## src/rtl/rst_req_gen.sv

```systemverilog
// rst_req_gen: reset-request initiator; drives a held active-low reset
// into a target and waits for the target's synchronized release status.
//
// Ports:
//   clk            control-domain clock
//   rst_n          async active-low reset (restarts the power-on sequence)
//   sw_rst_req     single-cycle software request, honoured only when idle
//   tgt_rst_ack_n  target reset status, async to clk (low = in reset)
//   rst_out_n      registered active-low reset to the target
//   busy           high whenever a sequence is in progress
//   done           one-cycle pulse when the target has left reset
//   timeout        one-cycle pulse when a wait gives up
//
// Build option: RST_REQ_GEN_TIMEOUT_EN adds a per-state wait limit of
// TIMEOUT_CYC cycles; without it timeout is tied low and waits are unbounded.

module rst_req_gen #(
    parameter int PULSE_CYC   = 16,
    parameter int SYNC_STAGES = 2,
    parameter int TIMEOUT_CYC = 1024
) (
    input  logic clk,
    input  logic rst_n,
    input  logic sw_rst_req,
    input  logic tgt_rst_ack_n,
    output logic rst_out_n,
    output logic busy,
    output logic done,
    output logic timeout
);

    localparam int CW = (PULSE_CYC > 1) ? $clog2(PULSE_CYC) : 1;
    localparam logic [CW-1:0] CNT_MAX = CW'(PULSE_CYC - 1);

    if ((SYNC_STAGES < 2) || (PULSE_CYC < SYNC_STAGES + 1) ||
        (TIMEOUT_CYC < 1)) begin : g_bad_param
        $error("rst_req_gen: illegal parameter combination");
    end

    typedef enum logic [1:0] {
        S_ASSERT  = 2'd0,
        S_RELEASE = 2'd1,
        S_DONE    = 2'd2,
        S_IDLE    = 2'd3
    } state_e;

    state_e                 state_q, state_d;
    logic [CW-1:0]          cnt_q, cnt_d;
    logic [SYNC_STAGES-1:0] sync_q;
    logic                   rst_out_n_q;
    logic                   ack_s;
    logic                   pulse_met;
    logic                   wait_exp;

    assign ack_s     = sync_q[SYNC_STAGES-1];
    assign pulse_met = (cnt_q == CNT_MAX);

    // State register, pulse counter, ack synchronizer, reset output flop.
    // rst_out_n is loaded from the next-state decode so it never glitches.
    always_ff @(posedge clk or negedge rst_n) begin
        if (!rst_n) begin
            state_q     <= S_ASSERT;
            cnt_q       <= '0;
            sync_q      <= '0;
            rst_out_n_q <= 1'b0;
        end else begin
            state_q     <= state_d;
            cnt_q       <= cnt_d;
            sync_q      <= {sync_q[SYNC_STAGES-2:0], tgt_rst_ack_n};
            rst_out_n_q <= (state_d != S_ASSERT);
        end
    end

    // Next-state decode. cnt only runs in ASSERT; ASSERT is entered only
    // from IDLE or reset, where cnt is already zero.
    always_comb begin
        state_d = state_q;
        cnt_d   = '0;
        unique case (state_q)
            S_ASSERT: begin
                cnt_d = pulse_met ? cnt_q : cnt_q + 1'b1;
                if (pulse_met && !ack_s) begin
                    state_d = S_RELEASE;
                end else if (pulse_met && wait_exp) begin
                    state_d = S_IDLE;
                end
            end
            S_RELEASE: begin
                if (ack_s) begin
                    state_d = S_DONE;
                end else if (wait_exp) begin
                    state_d = S_IDLE;
                end
            end
            S_DONE: begin
                state_d = S_IDLE;
            end
            S_IDLE: begin
                if (sw_rst_req) begin
                    state_d = S_ASSERT;
                end
            end
            default: begin
                state_d = S_ASSERT;
            end
        endcase
    end

    // Output decode.
    always_comb begin
        busy = (state_q != S_IDLE);
        done = (state_q == S_DONE);
    end

    assign rst_out_n = rst_out_n_q;

`ifdef RST_REQ_GEN_TIMEOUT_EN
    localparam int WW = (TIMEOUT_CYC > 1) ? $clog2(TIMEOUT_CYC) : 1;
    localparam logic [WW-1:0] WAIT_MAX = WW'(TIMEOUT_CYC - 1);

    logic [WW-1:0] wcnt_q, wcnt_d;
    logic          timeout_q;
    logic          to_fire;

    assign wait_exp = (wcnt_q == WAIT_MAX);

    // The only ways out of ASSERT/RELEASE straight to IDLE are expiries.
    assign to_fire = (state_d == S_IDLE) &&
                     ((state_q == S_ASSERT) || (state_q == S_RELEASE));

    // Wait counter clears on every state change and saturates, so in
    // ASSERT an expiry is only acted on once the pulse minimum is met.
    always_comb begin
        wcnt_d = '0;
        if ((state_d == state_q) &&
            ((state_q == S_ASSERT) || (state_q == S_RELEASE))) begin
            wcnt_d = wait_exp ? wcnt_q : wcnt_q + 1'b1;
        end
    end

    always_ff @(posedge clk or negedge rst_n) begin
        if (!rst_n) begin
            wcnt_q    <= '0;
            timeout_q <= 1'b0;
        end else begin
            wcnt_q    <= wcnt_d;
            timeout_q <= to_fire;
        end
    end

    assign timeout = timeout_q;
`else
    assign wait_exp = 1'b0;
    assign timeout  = 1'b0;
`endif

endmodule

```

## config.mk

```make
export PLATFORM = ihp-sg13g2
export DESIGN_NAME = rst_req_gen
export DESIGN_NICKNAME = d
export VERILOG_FILES = /design/src/rtl/rst_req_gen.sv
export SDC_FILE = /design/constraint.sdc
export NUM_CORES = 1
export LEC_CHECK = 0
export ABC_AREA = 1
export BUFFER_PORTS_ARGS = -buffer_cell sg13g2_buf_2
export CAP_MARGIN = 20
export CORE_AREA = 18 18 81 84
export CTS_CLUSTER_DIAMETER = 200
export DETAILED_ROUTE_END_ITERATION = 8
export DIE_AREA = 0 0 99 102
export SKIP_CTS_REPAIR_TIMING = 1
export SLEW_MARGIN = 10
export SYNTH_ARGS = -nofsm -noshare
export SYNTH_HDL_FRONTEND = slang
export SYNTH_SLANG_ARGS = --single-unit
```

## constraint.sdc

```tcl
create_clock -name clk -period 0.8 [get_ports clk]
set_input_delay 0.04 -clock clk [delete_from_list [all_inputs] [get_ports clk]]
set_output_delay 0.04 -clock clk [all_outputs]
set_load 0.05 [all_outputs]
```

# Word-level counts from Yosys, hierarchy flattened

Index checks and enable logic that the tools add are counted.

Add/subtract/negate cells: 1
Eq/ne operators: 6
Reductions and logical operators: 4
Mux-type cells: 6

Operators with widths:

| kind                                                            | number |
|---|---|
| 4-bit 2-to-1 mux                                                | 2 |
| 2-bit case mux with 4 select lines                              | 1 |
| 2-bit 2-to-1 mux                                                | 3 |
| 4-bit by 1-bit adder with 4-bit output, second input constant   | 1 |
| 2-bit == test, second input constant                            | 2 |
| 4-bit == test, second input constant                            | 1 |
| 2-bit != test, second input constant                            | 2 |
| 2-bit by 1-bit == test with 1-bit output, second input constant | 1 |
| 2-bit zero test                                                 | 1 |
| 2-bit nonzero test                                              | 1 |
| 1-bit logical AND                                               | 1 |
| 1-bit zero test                                                 | 1 |

Bits of input ports: 4
Word-level logic and storage cells: 21
Register bits after elaboration: 9

# Longest topological paths before layout

Gate-level depths: netlist (run 1).

Depth in word-level cells: 5
Mapped depth: 6
Mapped depth without buffers: 6

# Worst setup path before layout (run 1)

No wires, ideal clock.

Kind: flip-flop to flip-flop
Start point: reg cnt_q[0]
End point: reg rst_out_n_q, in the netlist rst_out_n
Data arrival time: 0.489 ns
Slack: 0.195 ns
Stages on the path, launching flop included: 7
Data required time: 0.683 ns
Path through: dfrbpq_1 > nand2_2 > nor2b_2 > nand2_2 > nand2_2 > nand2_2 > nand2_1

Cells in the longest elaborated chain, start to end: 5

Ends and longest elaborated chain:

| element                            | RTL line | text |
|---|---|---|
| start: declaration                 | 48       | `logic [CW-1:0] cnt_q, cnt_d;` |
| start signal: assignment           | 68       | `cnt_q <= cnt_d;` |
| 4-bit == test                      | 56       | `assign pulse_met = (cnt_q == CNT_MAX);` |
| 1-bit logical AND                  | 82       | `if (pulse_met && !ack_s) begin` |
| 2-bit 2-to-1 mux                   | 82       |  |
| 2-bit case mux with 4 select lines | 79       | `unique case (state_q)` |
| 2-bit nonzero test                 | 70       | `rst_out_n_q <= (state_d != S_ASSERT);` |
| end signal: assignment             | 70       |  |
| end: declaration                   | 50       | `logic rst_out_n_q;` |

No other way between the ends.
A chain may end at the register's enable or synchronous reset.

# Worst setup path after layout (run 1)

Same ends and word-level chain as after synthesis.

==> results of run 1 <==
per-layer routing:
layer / wire [um] / global-route usage, %
Metal4: 6 / 0
Metal5: 0 / 0
Metal3: 457 / 2.90
Metal2: 501 / 3.76
flip-flops by register name, indices dropped and copies added (netlist names):
signal,flops
cnt_q,4
rst_out_n,1
state_q,2
sync_q,2
area by class of cell:
| class | instances | area, um^2 |
|---|---|---|
| clock buffer | 3 | 27.2 |
| clock inverter | 1 | 5.44 |
| fill | 287 | 3230 |
| inverter | 8 | 43.5 |
| multi-input combinational | 20 | 181 |
| sequential | 9 | 441 |
| tie | 1 | 7.26 |
| timing repair buffer | 8 | 78.0 |
worst register-to-register path: stages (launching register included):
cell and delay [ns]:
dfrbpq_1 0.22, nand2_2 0.07, nor2b_2 0.08, nand2_2 0.09, nand2_2 0.04, nand2_2 0.05
nand2_1 0.03
cell usage after synthesis (all sizes together):
library cell,count
a21oi,5
tielo,1
nor2b,2
dfrbpq,9
nand3,1
inv,8
o21ai,2
nand2,7
buf,1
nor2,3
worst max path at each step:
stage	startpoint	endpoint	slack, ns	cells past startpoint
2_1_floorplan	cnt_q[0]	rst_out_n	0.19	6
3_3_place_gp	cnt_q[0]	state_q[0]	0.16	6
3_5_place_dp	cnt_q[0]	state_q[0]	0.14	6
4_1_cts	state_q[1]	done	0.09	3
5_1_grt	state_q[1]	done	0.03	3
6_report	cnt_q[0]	rst_out_n	0.11	6
logic make-up (layout without fill, tap and decap cells):
group | Yosys count | count (layout) | share of synthesized area (%)
simple gates | 13 | 13 | 17.3
flops | 9 | 9 | 64.8
compound gates | 7 | 7 | 9.33
buf+inv | 9 | 20 | 7.47
other cells | 1 | 1 | 1.07
layout by cell type, fill, tap and decap left out, drive strengths merged:
cell,netlist,final
dlygate4sd3,0,1
nand3,1,1
buf,1,10
nor2,3,3
o21ai,2,2
nor2b,2,2
nand2,7,7
inv,8,9
tielo,1,1
a21oi,5,5
dfrbpq,9,9
power groups by stage:
stage | sequential, mW | clock, mW | combinational, mW
floorplan | 0.881 | 0 | 0.224
global placement | 0.849 | 0 | 0.348
detailed placement | 0.855 | 0 | 0.358
CTS | 0.845 | 0.178 | 0.359
global route | 0.858 | 0.203 | 0.404
finish | 0.844 | 0.167 | 0.357
through the flow:
| stage | total power [mW] | util [%] | setup WS [ns] |
|---|---|---|---|
| 2_1_floorplan | 1.10 | - | 0.195 |
| 3_3_place_gp | 1.20 | 18.3 | 0.160 |
| 3_5_place_dp | 1.21 | 18.3 | 0.136 |
| 4_1_cts | 1.38 | 19.1 | 0.0920 |
| 5_1_grt | 1.46 | 19.5 | 0.0297 |
| 6_report | 1.37 | 19.5 | 0.107 |
==> metrics.cfg, run 1 <==
[clock_network]
clk_latency_ns=0.15
cts_tree=done
htreeDepth=1
clock_sinks=9
cts_root_buf=buf_2
path_clk_slew_ns=0.05
cts_made_buffers=3
cts.path.max_buffers=2

[grt]
track_usage_pct=1.65
grt_pass1_vias=277
grt_pass1_wl_um=1730
grt_overflow_total=0
antenna_found_initial=0
grt_max_degree=7

[sta]
maxSlewViolCount=0
slew_headroom_pct=94.6
rsz0062_at_grt=false
setup_viol=0
skew_ns=0.00316
tightest_slew_ns=0.136
drv_fanout=0
min_period_ns=0.693
period_share_pct=86.7
finalHoldViolations=0
fmax_mhz=1440
totalNegativeSetupSlack_ns=0
whs_ns=0.0904

[yosys]
ys_ff_latch=9
netlist_area_um2=680
syn_inst=39
syn_nets=43
synth.top_cell.area_share_pct=64.8
synth_cell_type_count=12
synth_area_leaders=dfrbpq_1 (65%), a21oi_1 (6.7%), inv_1 (6.4%)
synth_warnings=1
ys_seq_area_share_pct=64.8
syn_avg_cell_area_um2=17.4
synth_top_cell_by_area=dfrbpq_1

[worst_setup_path]
crit_arrival_ns=0.73
critPathBufInv=0
reg2reg_slack_ns=0.11
critical_path_required_ns=0.84
worstSetupPathType=reg -> reg
crit_fanout=3
reg2regPathDepth=6
cpMostUsedCell=nand2_2
reg2reg_to=rst_out_n
worstReg2RegStart=cnt_q[0]
max_stage_delay_ns=0.22
crit_path_top_delay_cell=dfrbpq_1
critPathLaunchType=register
critPathCaptureType=register
cp_cell_sequence=nand2_2, nor2b_2, nand2_2, nand2_2, nand2_2, nand2_1
cp_top_family=simple AND/OR/NAND/NOR gates

[detailed_routing]
drt-initial-drc-count=35
routedWlPerCell_um=19.3
vias=263
drc_errors=0
vias_per_cell=5.26
ant_nets=0
totalWireLength_um=965
drt_first_pass_iters=4

[place]
hpwl_um=781
dpl_cell_area_um2=735
post-place-cells=45
io_buffers=6
gp_congestion=0.460

[floorplanning]
die_h_um=102
core_um2=4010
pin_count=8
die-area_um2=10100
tap_cells=0
die_w_um=99
initial_utilization_pct=17.0
num_rows=17

[final_layout]
nNetsFinal=55
final_cell_area_um2=784
antenna_cells=0
fin_cells=50
drive_above_1_share_pct=28.0
area_growth_pct=15.2

[power_and_ir_drop]
switching_power_mw=0.396
p_sw_share_pct=29.0
clkPwrFrac_pct=12.2
pwr-share-comb_pct=26.1
seqPwrFrac_pct=61.7
power.internal_mw=0.972
powerDensity_nw_per_um2=1750
peakVddDrop_uv=8690
p_leak_nw=205

[status]
status=completed

[hold_path]
min_path_type=in -> async

[flow_run]
cap_violations=0

No activity file was read; power rests on OpenSTA's default activity.
==> inputs of run 2 (changes only) <==
--- a/config.mk
+++ b/config.mk
@@ -5,13 +5,12 @@
 export SDC_FILE = /design/constraint.sdc
 export NUM_CORES = 1
 export LEC_CHECK = 0
-export ABC_AREA = 1
 export BUFFER_PORTS_ARGS = -buffer_cell sg13g2_buf_2
 export CAP_MARGIN = 20
-export CORE_AREA = 18 18 81 84
+export CORE_AREA = 35 35 98 101
 export CTS_CLUSTER_DIAMETER = 200
 export DETAILED_ROUTE_END_ITERATION = 8
-export DIE_AREA = 0 0 99 102
+export DIE_AREA = 0 0 133 136
 export SKIP_CTS_REPAIR_TIMING = 1
 export SLEW_MARGIN = 10
 export SYNTH_ARGS = -nofsm -noshare
==> run 2 against run 1 <==
Against the previous run:
- clock skew is 0.0011 ns higher
- fmax fell by 5.6%
- total power decreased by 3.5%
- via count shrank 1.1%
- worst hold slack got worse by 0.0059 ns
- sequential power is 4.7% lower
- clock-buffer cell count did not move
- critical endpoint is now cnt_q[1]
- largest power group unchanged
==> metrics.cfg, run 2 <==
[sta]
drv_fanout=0  ; unchanged
setup_viol=0  ; unchanged
rsz0062_at_grt=false
fmax_mhz=1360  ; -5.6%
skew_ns=0.00428  ; +0.00113 ns
min_period_ns=0.734  ; +0.0409 ns
finalHoldViolations=0  ; unchanged
totalNegativeSetupSlack_ns=0  ; unchanged
slew_headroom_pct=92.8  ; -1.8 points
maxSlewViolCount=0  ; unchanged
tightest_slew_ns=0.180  ; +0.0440 ns
period_share_pct=91.8  ; +5.1 points

[clock_network]
cts_tree=done
htreeDepth=1  ; unchanged
cts_root_buf=buf_2
path_clk_slew_ns=0.05  ; about the same
clock_sinks=9  ; unchanged
clk_latency_ns=0.16  ; about the same
cts_made_buffers=3  ; unchanged
cts.path.max_buffers=2  ; unchanged

[yosys]
synthSimpleGateAreaFrac_pct=19.7  ; +2.4 points
syn_inst=35  ; -10%
ys_ff_latch=9  ; unchanged
syn_nets=39  ; -9.3%
syn_avg_cell_area_um2=18.9  ; +8.5%
synth_warnings=1  ; unchanged
synth_top_cell_by_area=dfrbpq_1
netlist_area_um2=662  ; -2.7%
synth_cell_type_count=15  ; +3
synth.top_cell.area_share_pct=66.6  ; +1.8 points
yosys-top-cells-count=dfrbpq_1 (9), nor2_1 (4), inv_1 (3), nand2_1 (3), o21ai_1 (3)
synthFlopType=dfrbpq_1
synth_comb_area_leader=simple AND/OR/NAND/NOR gates
synth-xor-area-share_pct=0  ; unchanged
synthMuxAreaShare_pct=0  ; unchanged
ys_seq_area_share_pct=66.6  ; +1.8 points
synth-compound-area-share_pct=9.04  ; -0.29 points
synth_area_leaders=dfrbpq_1 (67%), nor2_1 (4.4%), o21ai_1 (4.1%)
synth_most_common_cell=dfrbpq_1

[detailed_routing]
drc_errors=0  ; unchanged
dr_wl_metal3_um=480  ; +5.0%
ant_nets=0  ; unchanged
vias=260  ; -1.1%
totalWireLength_um=1100  ; +14%
routedWlPerCell_um=22.5  ; +17%
wl_metal2_um=623  ; +24%
wl_metal4_um=0  ; -100%
drt_first_pass_iters=2  ; -2
vias_per_cell=5.31  ; +0.88%
drt-initial-drc-count=7  ; -80%

[floorplanning]
die_w_um=133  ; +34%
die-area_um2=18100  ; +79%
core_um2=3800  ; -5.2%
initial_utilization_pct=17.4  ; +0.45 points
die_h_um=136  ; +33%
tap_cells=0  ; unchanged
num_rows=16  ; -1
pin_count=8  ; unchanged

[final_layout]
multiInputGateArea_um2=191  ; +5.0%
largest_reg_flops=4  ; unchanged
reg_top3=cnt_q x4, state_q x2, sync_q x2
antenna_cells=0  ; unchanged
fillers=281  ; -2.1%
nNetsFinal=54  ; -1.8%
regMostFlops=cnt_q
drive_above_1_share_pct=18.4  ; -9.6 points
area_growth_pct=18.9
seq_area_um2=441  ; unchanged
layout_common_cells=buf_2 (9), dfrbpq_1 (9), inv_1 (4), nor2_1 (4), buf_1 (4)

[place]
gp_congestion=0.466  ; +1.3%
io_buffers=6  ; unchanged
hpwl_um=887  ; +14%

[flow_run]
cap_violations=0  ; unchanged

[status]
status=completed

[power_and_ir_drop]
p_total_mw=1.32  ; -3.5%
p_leak_nw=189  ; -7.3%
powerDensity_nw_per_um2=1680  ; -4.0%
peakVddDrop_uv=8160  ; -6.1%

[grt]
grt_max_degree=7  ; unchanged
grt_pass1_vias=263  ; -5.1%
grt_pass1_wl_um=1660  ; -4.2%
grt_overflow_total=0  ; unchanged
antenna_found_initial=0  ; unchanged
track_usage_pct=0.952  ; -0.70 points

[worst_setup_path]
critical_path_required_ns=0.84  ; about the same
critPathLaunchType=register
worstSetupPathType=reg -> reg
critPathCaptureType=register
crit_arrival_ns=0.77  ; +0.04 ns
crit_fanout=3  ; unchanged

[hold_path]
min_path_type=in -> async

run 2: cell types whose count changed after synthesis, moves of 2 or more:
cell and change:
a21oi_1 -3, and2_1 +2, inv_1 -5, nand2_2 -4
run 2: worst paths after layout:
path,start,to,slack (ns),cells past startpoint
max,cnt_q[3],cnt_q[1],0.07,4
min,rst_n,sync_q[0],0.08,1
max reg2reg,cnt_q[3],cnt_q[1],0.07,4
min reg2reg,sync_q[0],sync_q[1],0.20,0
max in group asynchronous,rst_n,rst_out_n,0.51,2
min in group clk,sw_rst_req,rst_out_n,0.15,3
run 2: where the power goes:
part	internal (mW)	switching, mW
Clock	0.0781	0.0916
Combinational	0.109	0.237
Sequential	0.750	0.0534
Total	0.938	0.382
run 2: metal layers:
metal	share of wire (%)	GRT usage (%)
Metal2	56	2.08
Metal4	0	0
Metal3	43	1.76
Metal5	0	0
run 2: metrics by stage:
step | setup slack [ns] | hold slack (ns) | instance area (um^2) | util [%] | instances
finish | 0.0659 | 0.0845 | 787 | 20.7 | 49
global route | 0.00798 | 0.0796 | 787 | 20.7 | 49
detailed placement | 0.0564 | 0.132 | 731 | 19.2 | 43
floorplan | 0.100 | 0.0722 | 662 | - | 35
CTS | 0.0307 | -0.0426 | 764 | 20.1 | 47
global placement | 0.0731 | 0.132 | 731 | 19.2 | 43
run 2: cells by family after synthesis:
family / Yosys count
buffers and inverters: 4
AOI/OAI and AO/OA: 6
other: 1
and+or+nand+nor: 15
DFF: 9
run 2: area by class of cell:
cell class / count / area share [%]
Sequential cell: 9 / 56.0
Multi-Input combinational cell: 21 / 24.2
Timing Repair Buffer: 11 / 12.7
Clock buffer: 3 / 3.46
Inverter: 3 / 2.07
Tie cell: 1 / 0.922
Clock inverter: 1 / 0.691
run 2: worst max-delay path: stages (launching register included):
cell and delay, ns:
dfrbpq_1 0.20, nand4_1 0.18, buf_1 0.12, nor2b_1 0.07, nor2_1 0.05
==> inputs of run 3 (changes only) <==
--- a/config.mk
+++ b/config.mk
@@ -5,12 +5,14 @@
 export SDC_FILE = /design/constraint.sdc
 export NUM_CORES = 1
 export LEC_CHECK = 0
+export ABC_AREA = 0
 export BUFFER_PORTS_ARGS = -buffer_cell sg13g2_buf_2
 export CAP_MARGIN = 20
 export CORE_AREA = 35 35 98 101
 export CTS_CLUSTER_DIAMETER = 200
 export DETAILED_ROUTE_END_ITERATION = 8
 export DIE_AREA = 0 0 133 136
+export PLACE_DENSITY_LB_ADDON = 0.05
 export SKIP_CTS_REPAIR_TIMING = 1
 export SLEW_MARGIN = 10
 export SYNTH_ARGS = -nofsm -noshare
==> constraint.sdc (replaced) <==
create_clock -name clk -period 0.9 [get_ports clk]
set_input_delay 0.045 -clock clk [delete_from_list [all_inputs] [get_ports clk]]
set_output_delay 0.045 -clock clk [all_outputs]
set_load 0.05 [all_outputs]
==> run 3 against run 2 <==
Against the previous run:
- cell area decreased by 1.8%
- via count grew 3.1%
- sequential share of layout area is 1.1 points higher
- die area unchanged
- core utilization down 0.38 points
- clock power fell by 9%
==> metrics.cfg, run 3 (synthesis results as in run 2) <==
[worst_setup_path]
critPathLaunchType=register
crit_arrival_ns=0.80  ; +0.03 ns
crit_fanout=3  ; unchanged
reg2regPathDepth=3  ; -1
critPathCaptureType=register
reg2reg_slack_ns=0.12  ; +0.05 ns
critical_path_required_ns=0.92  ; +0.08 ns
startpoint=cnt_q[3]
reg2reg_to=state_q[0]
worstSetupPathType=reg -> reg
worstReg2RegStart=cnt_q[3]
cp-endpoint=state_q[0]

[power_and_ir_drop]
peakVddDrop_uv=3760  ; -54%
p_leak_nw=189  ; -0.33%
powerDensity_nw_per_um2=1500  ; -10%
p_total_mw=1.16  ; -12%

[floorplanning]
pin_count=8  ; unchanged
core_um2=3800  ; unchanged
die_h_um=136  ; unchanged
die_w_um=133  ; unchanged
num_rows=16  ; unchanged
tap_cells=0  ; unchanged
die-area_um2=18100  ; unchanged
initial_utilization_pct=17.4  ; unchanged

[clock_network]
cts_root_buf=buf_2
cts_tree=done
clock_sinks=9  ; unchanged
htreeDepth=1  ; unchanged
cts_made_buffers=3  ; unchanged
path_clk_slew_ns=0.05  ; about the same
cts.path.max_buffers=2  ; unchanged
clk_latency_ns=0.16  ; about the same

[sta]
finalHoldViolations=0  ; unchanged
totalNegativeSetupSlack_ns=0  ; unchanged
whs_ns=0.0920  ; +0.00754 ns
rsz0062_at_grt=false
maxSlewViolCount=0  ; unchanged
setup_viol=0  ; unchanged
slew_headroom_pct=92.0  ; -0.77 points
finalWorstSetupSlack_ns=0.118  ; +0.0521 ns
skew_ns=0.000438  ; -0.00384 ns
period_share_pct=86.9  ; -4.9 points
tightest_slew_ns=0.200  ; +0.0193 ns
drv_fanout=0  ; unchanged
min_period_ns=0.782  ; +0.0479 ns
fmax_mhz=1280  ; -6.1%

[flow_run]
cap_violations=0  ; unchanged

[grt]
track_usage_pct=1.01  ; +0.061 points
grt_max_degree=7  ; unchanged
grt_pass1_vias=271  ; +3.0%
grt_overflow_total=0  ; unchanged
grt_pass1_wl_um=1770  ; +6.9%
antenna_found_initial=0  ; unchanged

[final_layout]
area_growth_pct=16.7
antenna_cells=0  ; unchanged
drive_above_1_share_pct=19.1  ; +0.78 points
reg_top3=cnt_q x4, state_q x2, sync_q x2
final_cell_area_um2=773  ; -1.8%
regMostFlops=cnt_q
fin_cells=47  ; -4.1%
layout_common_cells=buf_2 (9), dfrbpq_1 (9), inv_1 (4), nor2_1 (4)
nNetsFinal=52  ; -3.7%
largest_reg_flops=4  ; unchanged
fin_util_pct=20.3  ; -0.38 points

[detailed_routing]
drt-initial-drc-count=2  ; -5
dr_wl_metal3_um=599  ; +25%
routedWlPerCell_um=25.1  ; +11%
wl_metal2_um=580  ; -6.9%
drc_errors=0  ; unchanged
wl_metal4_um=0  ; unchanged
drt_first_pass_iters=3  ; +1
totalWireLength_um=1180  ; +6.9%
vias=268  ; +3.1%
ant_nets=0  ; unchanged
vias_per_cell=5.70  ; +7.5%

[place]
hpwl_um=916  ; +3.2%
dpl_cell_area_um2=717  ; -2.0%
io_buffers=6  ; unchanged
post-place-cells=41  ; -4.7%
pre_cts_ws_ns=0.126  ; +0.0700 ns
gp_congestion=0.477  ; +2.3%

[hold_path]
min_path_type=in -> async

[status]
status=completed

-- run 3: worst min path at each step --
stage | start | end | slack, ns | cells past startpoint
global route | rst_n | sync_q[0] | 0.09 | 1
finish | rst_n | cnt_q[0] | 0.09 | 1
floorplan | tgt_rst_ack_n | sync_q[0] | 0.08 | 0
global placement | tgt_rst_ack_n | sync_q[0] | 0.14 | 1
CTS | tgt_rst_ack_n | sync_q[0] | -0.04 | 1
detailed placement | tgt_rst_ack_n | sync_q[0] | 0.14 | 1
-- run 3: cell type report --
type,count,area [um^2]
multi-input cells,21,191
fillers,287,3030
tie cells,1,7.26
flip-flops and latches,9,441
clock inverters,1,5.44
repair buffers,9,85.3
inverters,3,16.3
clock buffers,3,27.2
-- run 3: routing by layer --
metal | part of all wire [%] | GRT usage, %
Metal2 | 49 | 2.05
Metal3 | 51 | 1.99
Metal4 | 0 | 0
Metal5 | 0 | 0
-- run 3: where the power goes --
part	switching [mW]	internal, mW
combinational	0.194	0.0890
clock	0.0856	0.0695
sequential	0.0582	0.667
-- run 3: worst max-delay path, stage by stage (launching register included) --
cell and delay [ns]:
dfrbpq_1 0.21, nand4_1 0.18, buf_1 0.13, a221oi_1 0.12
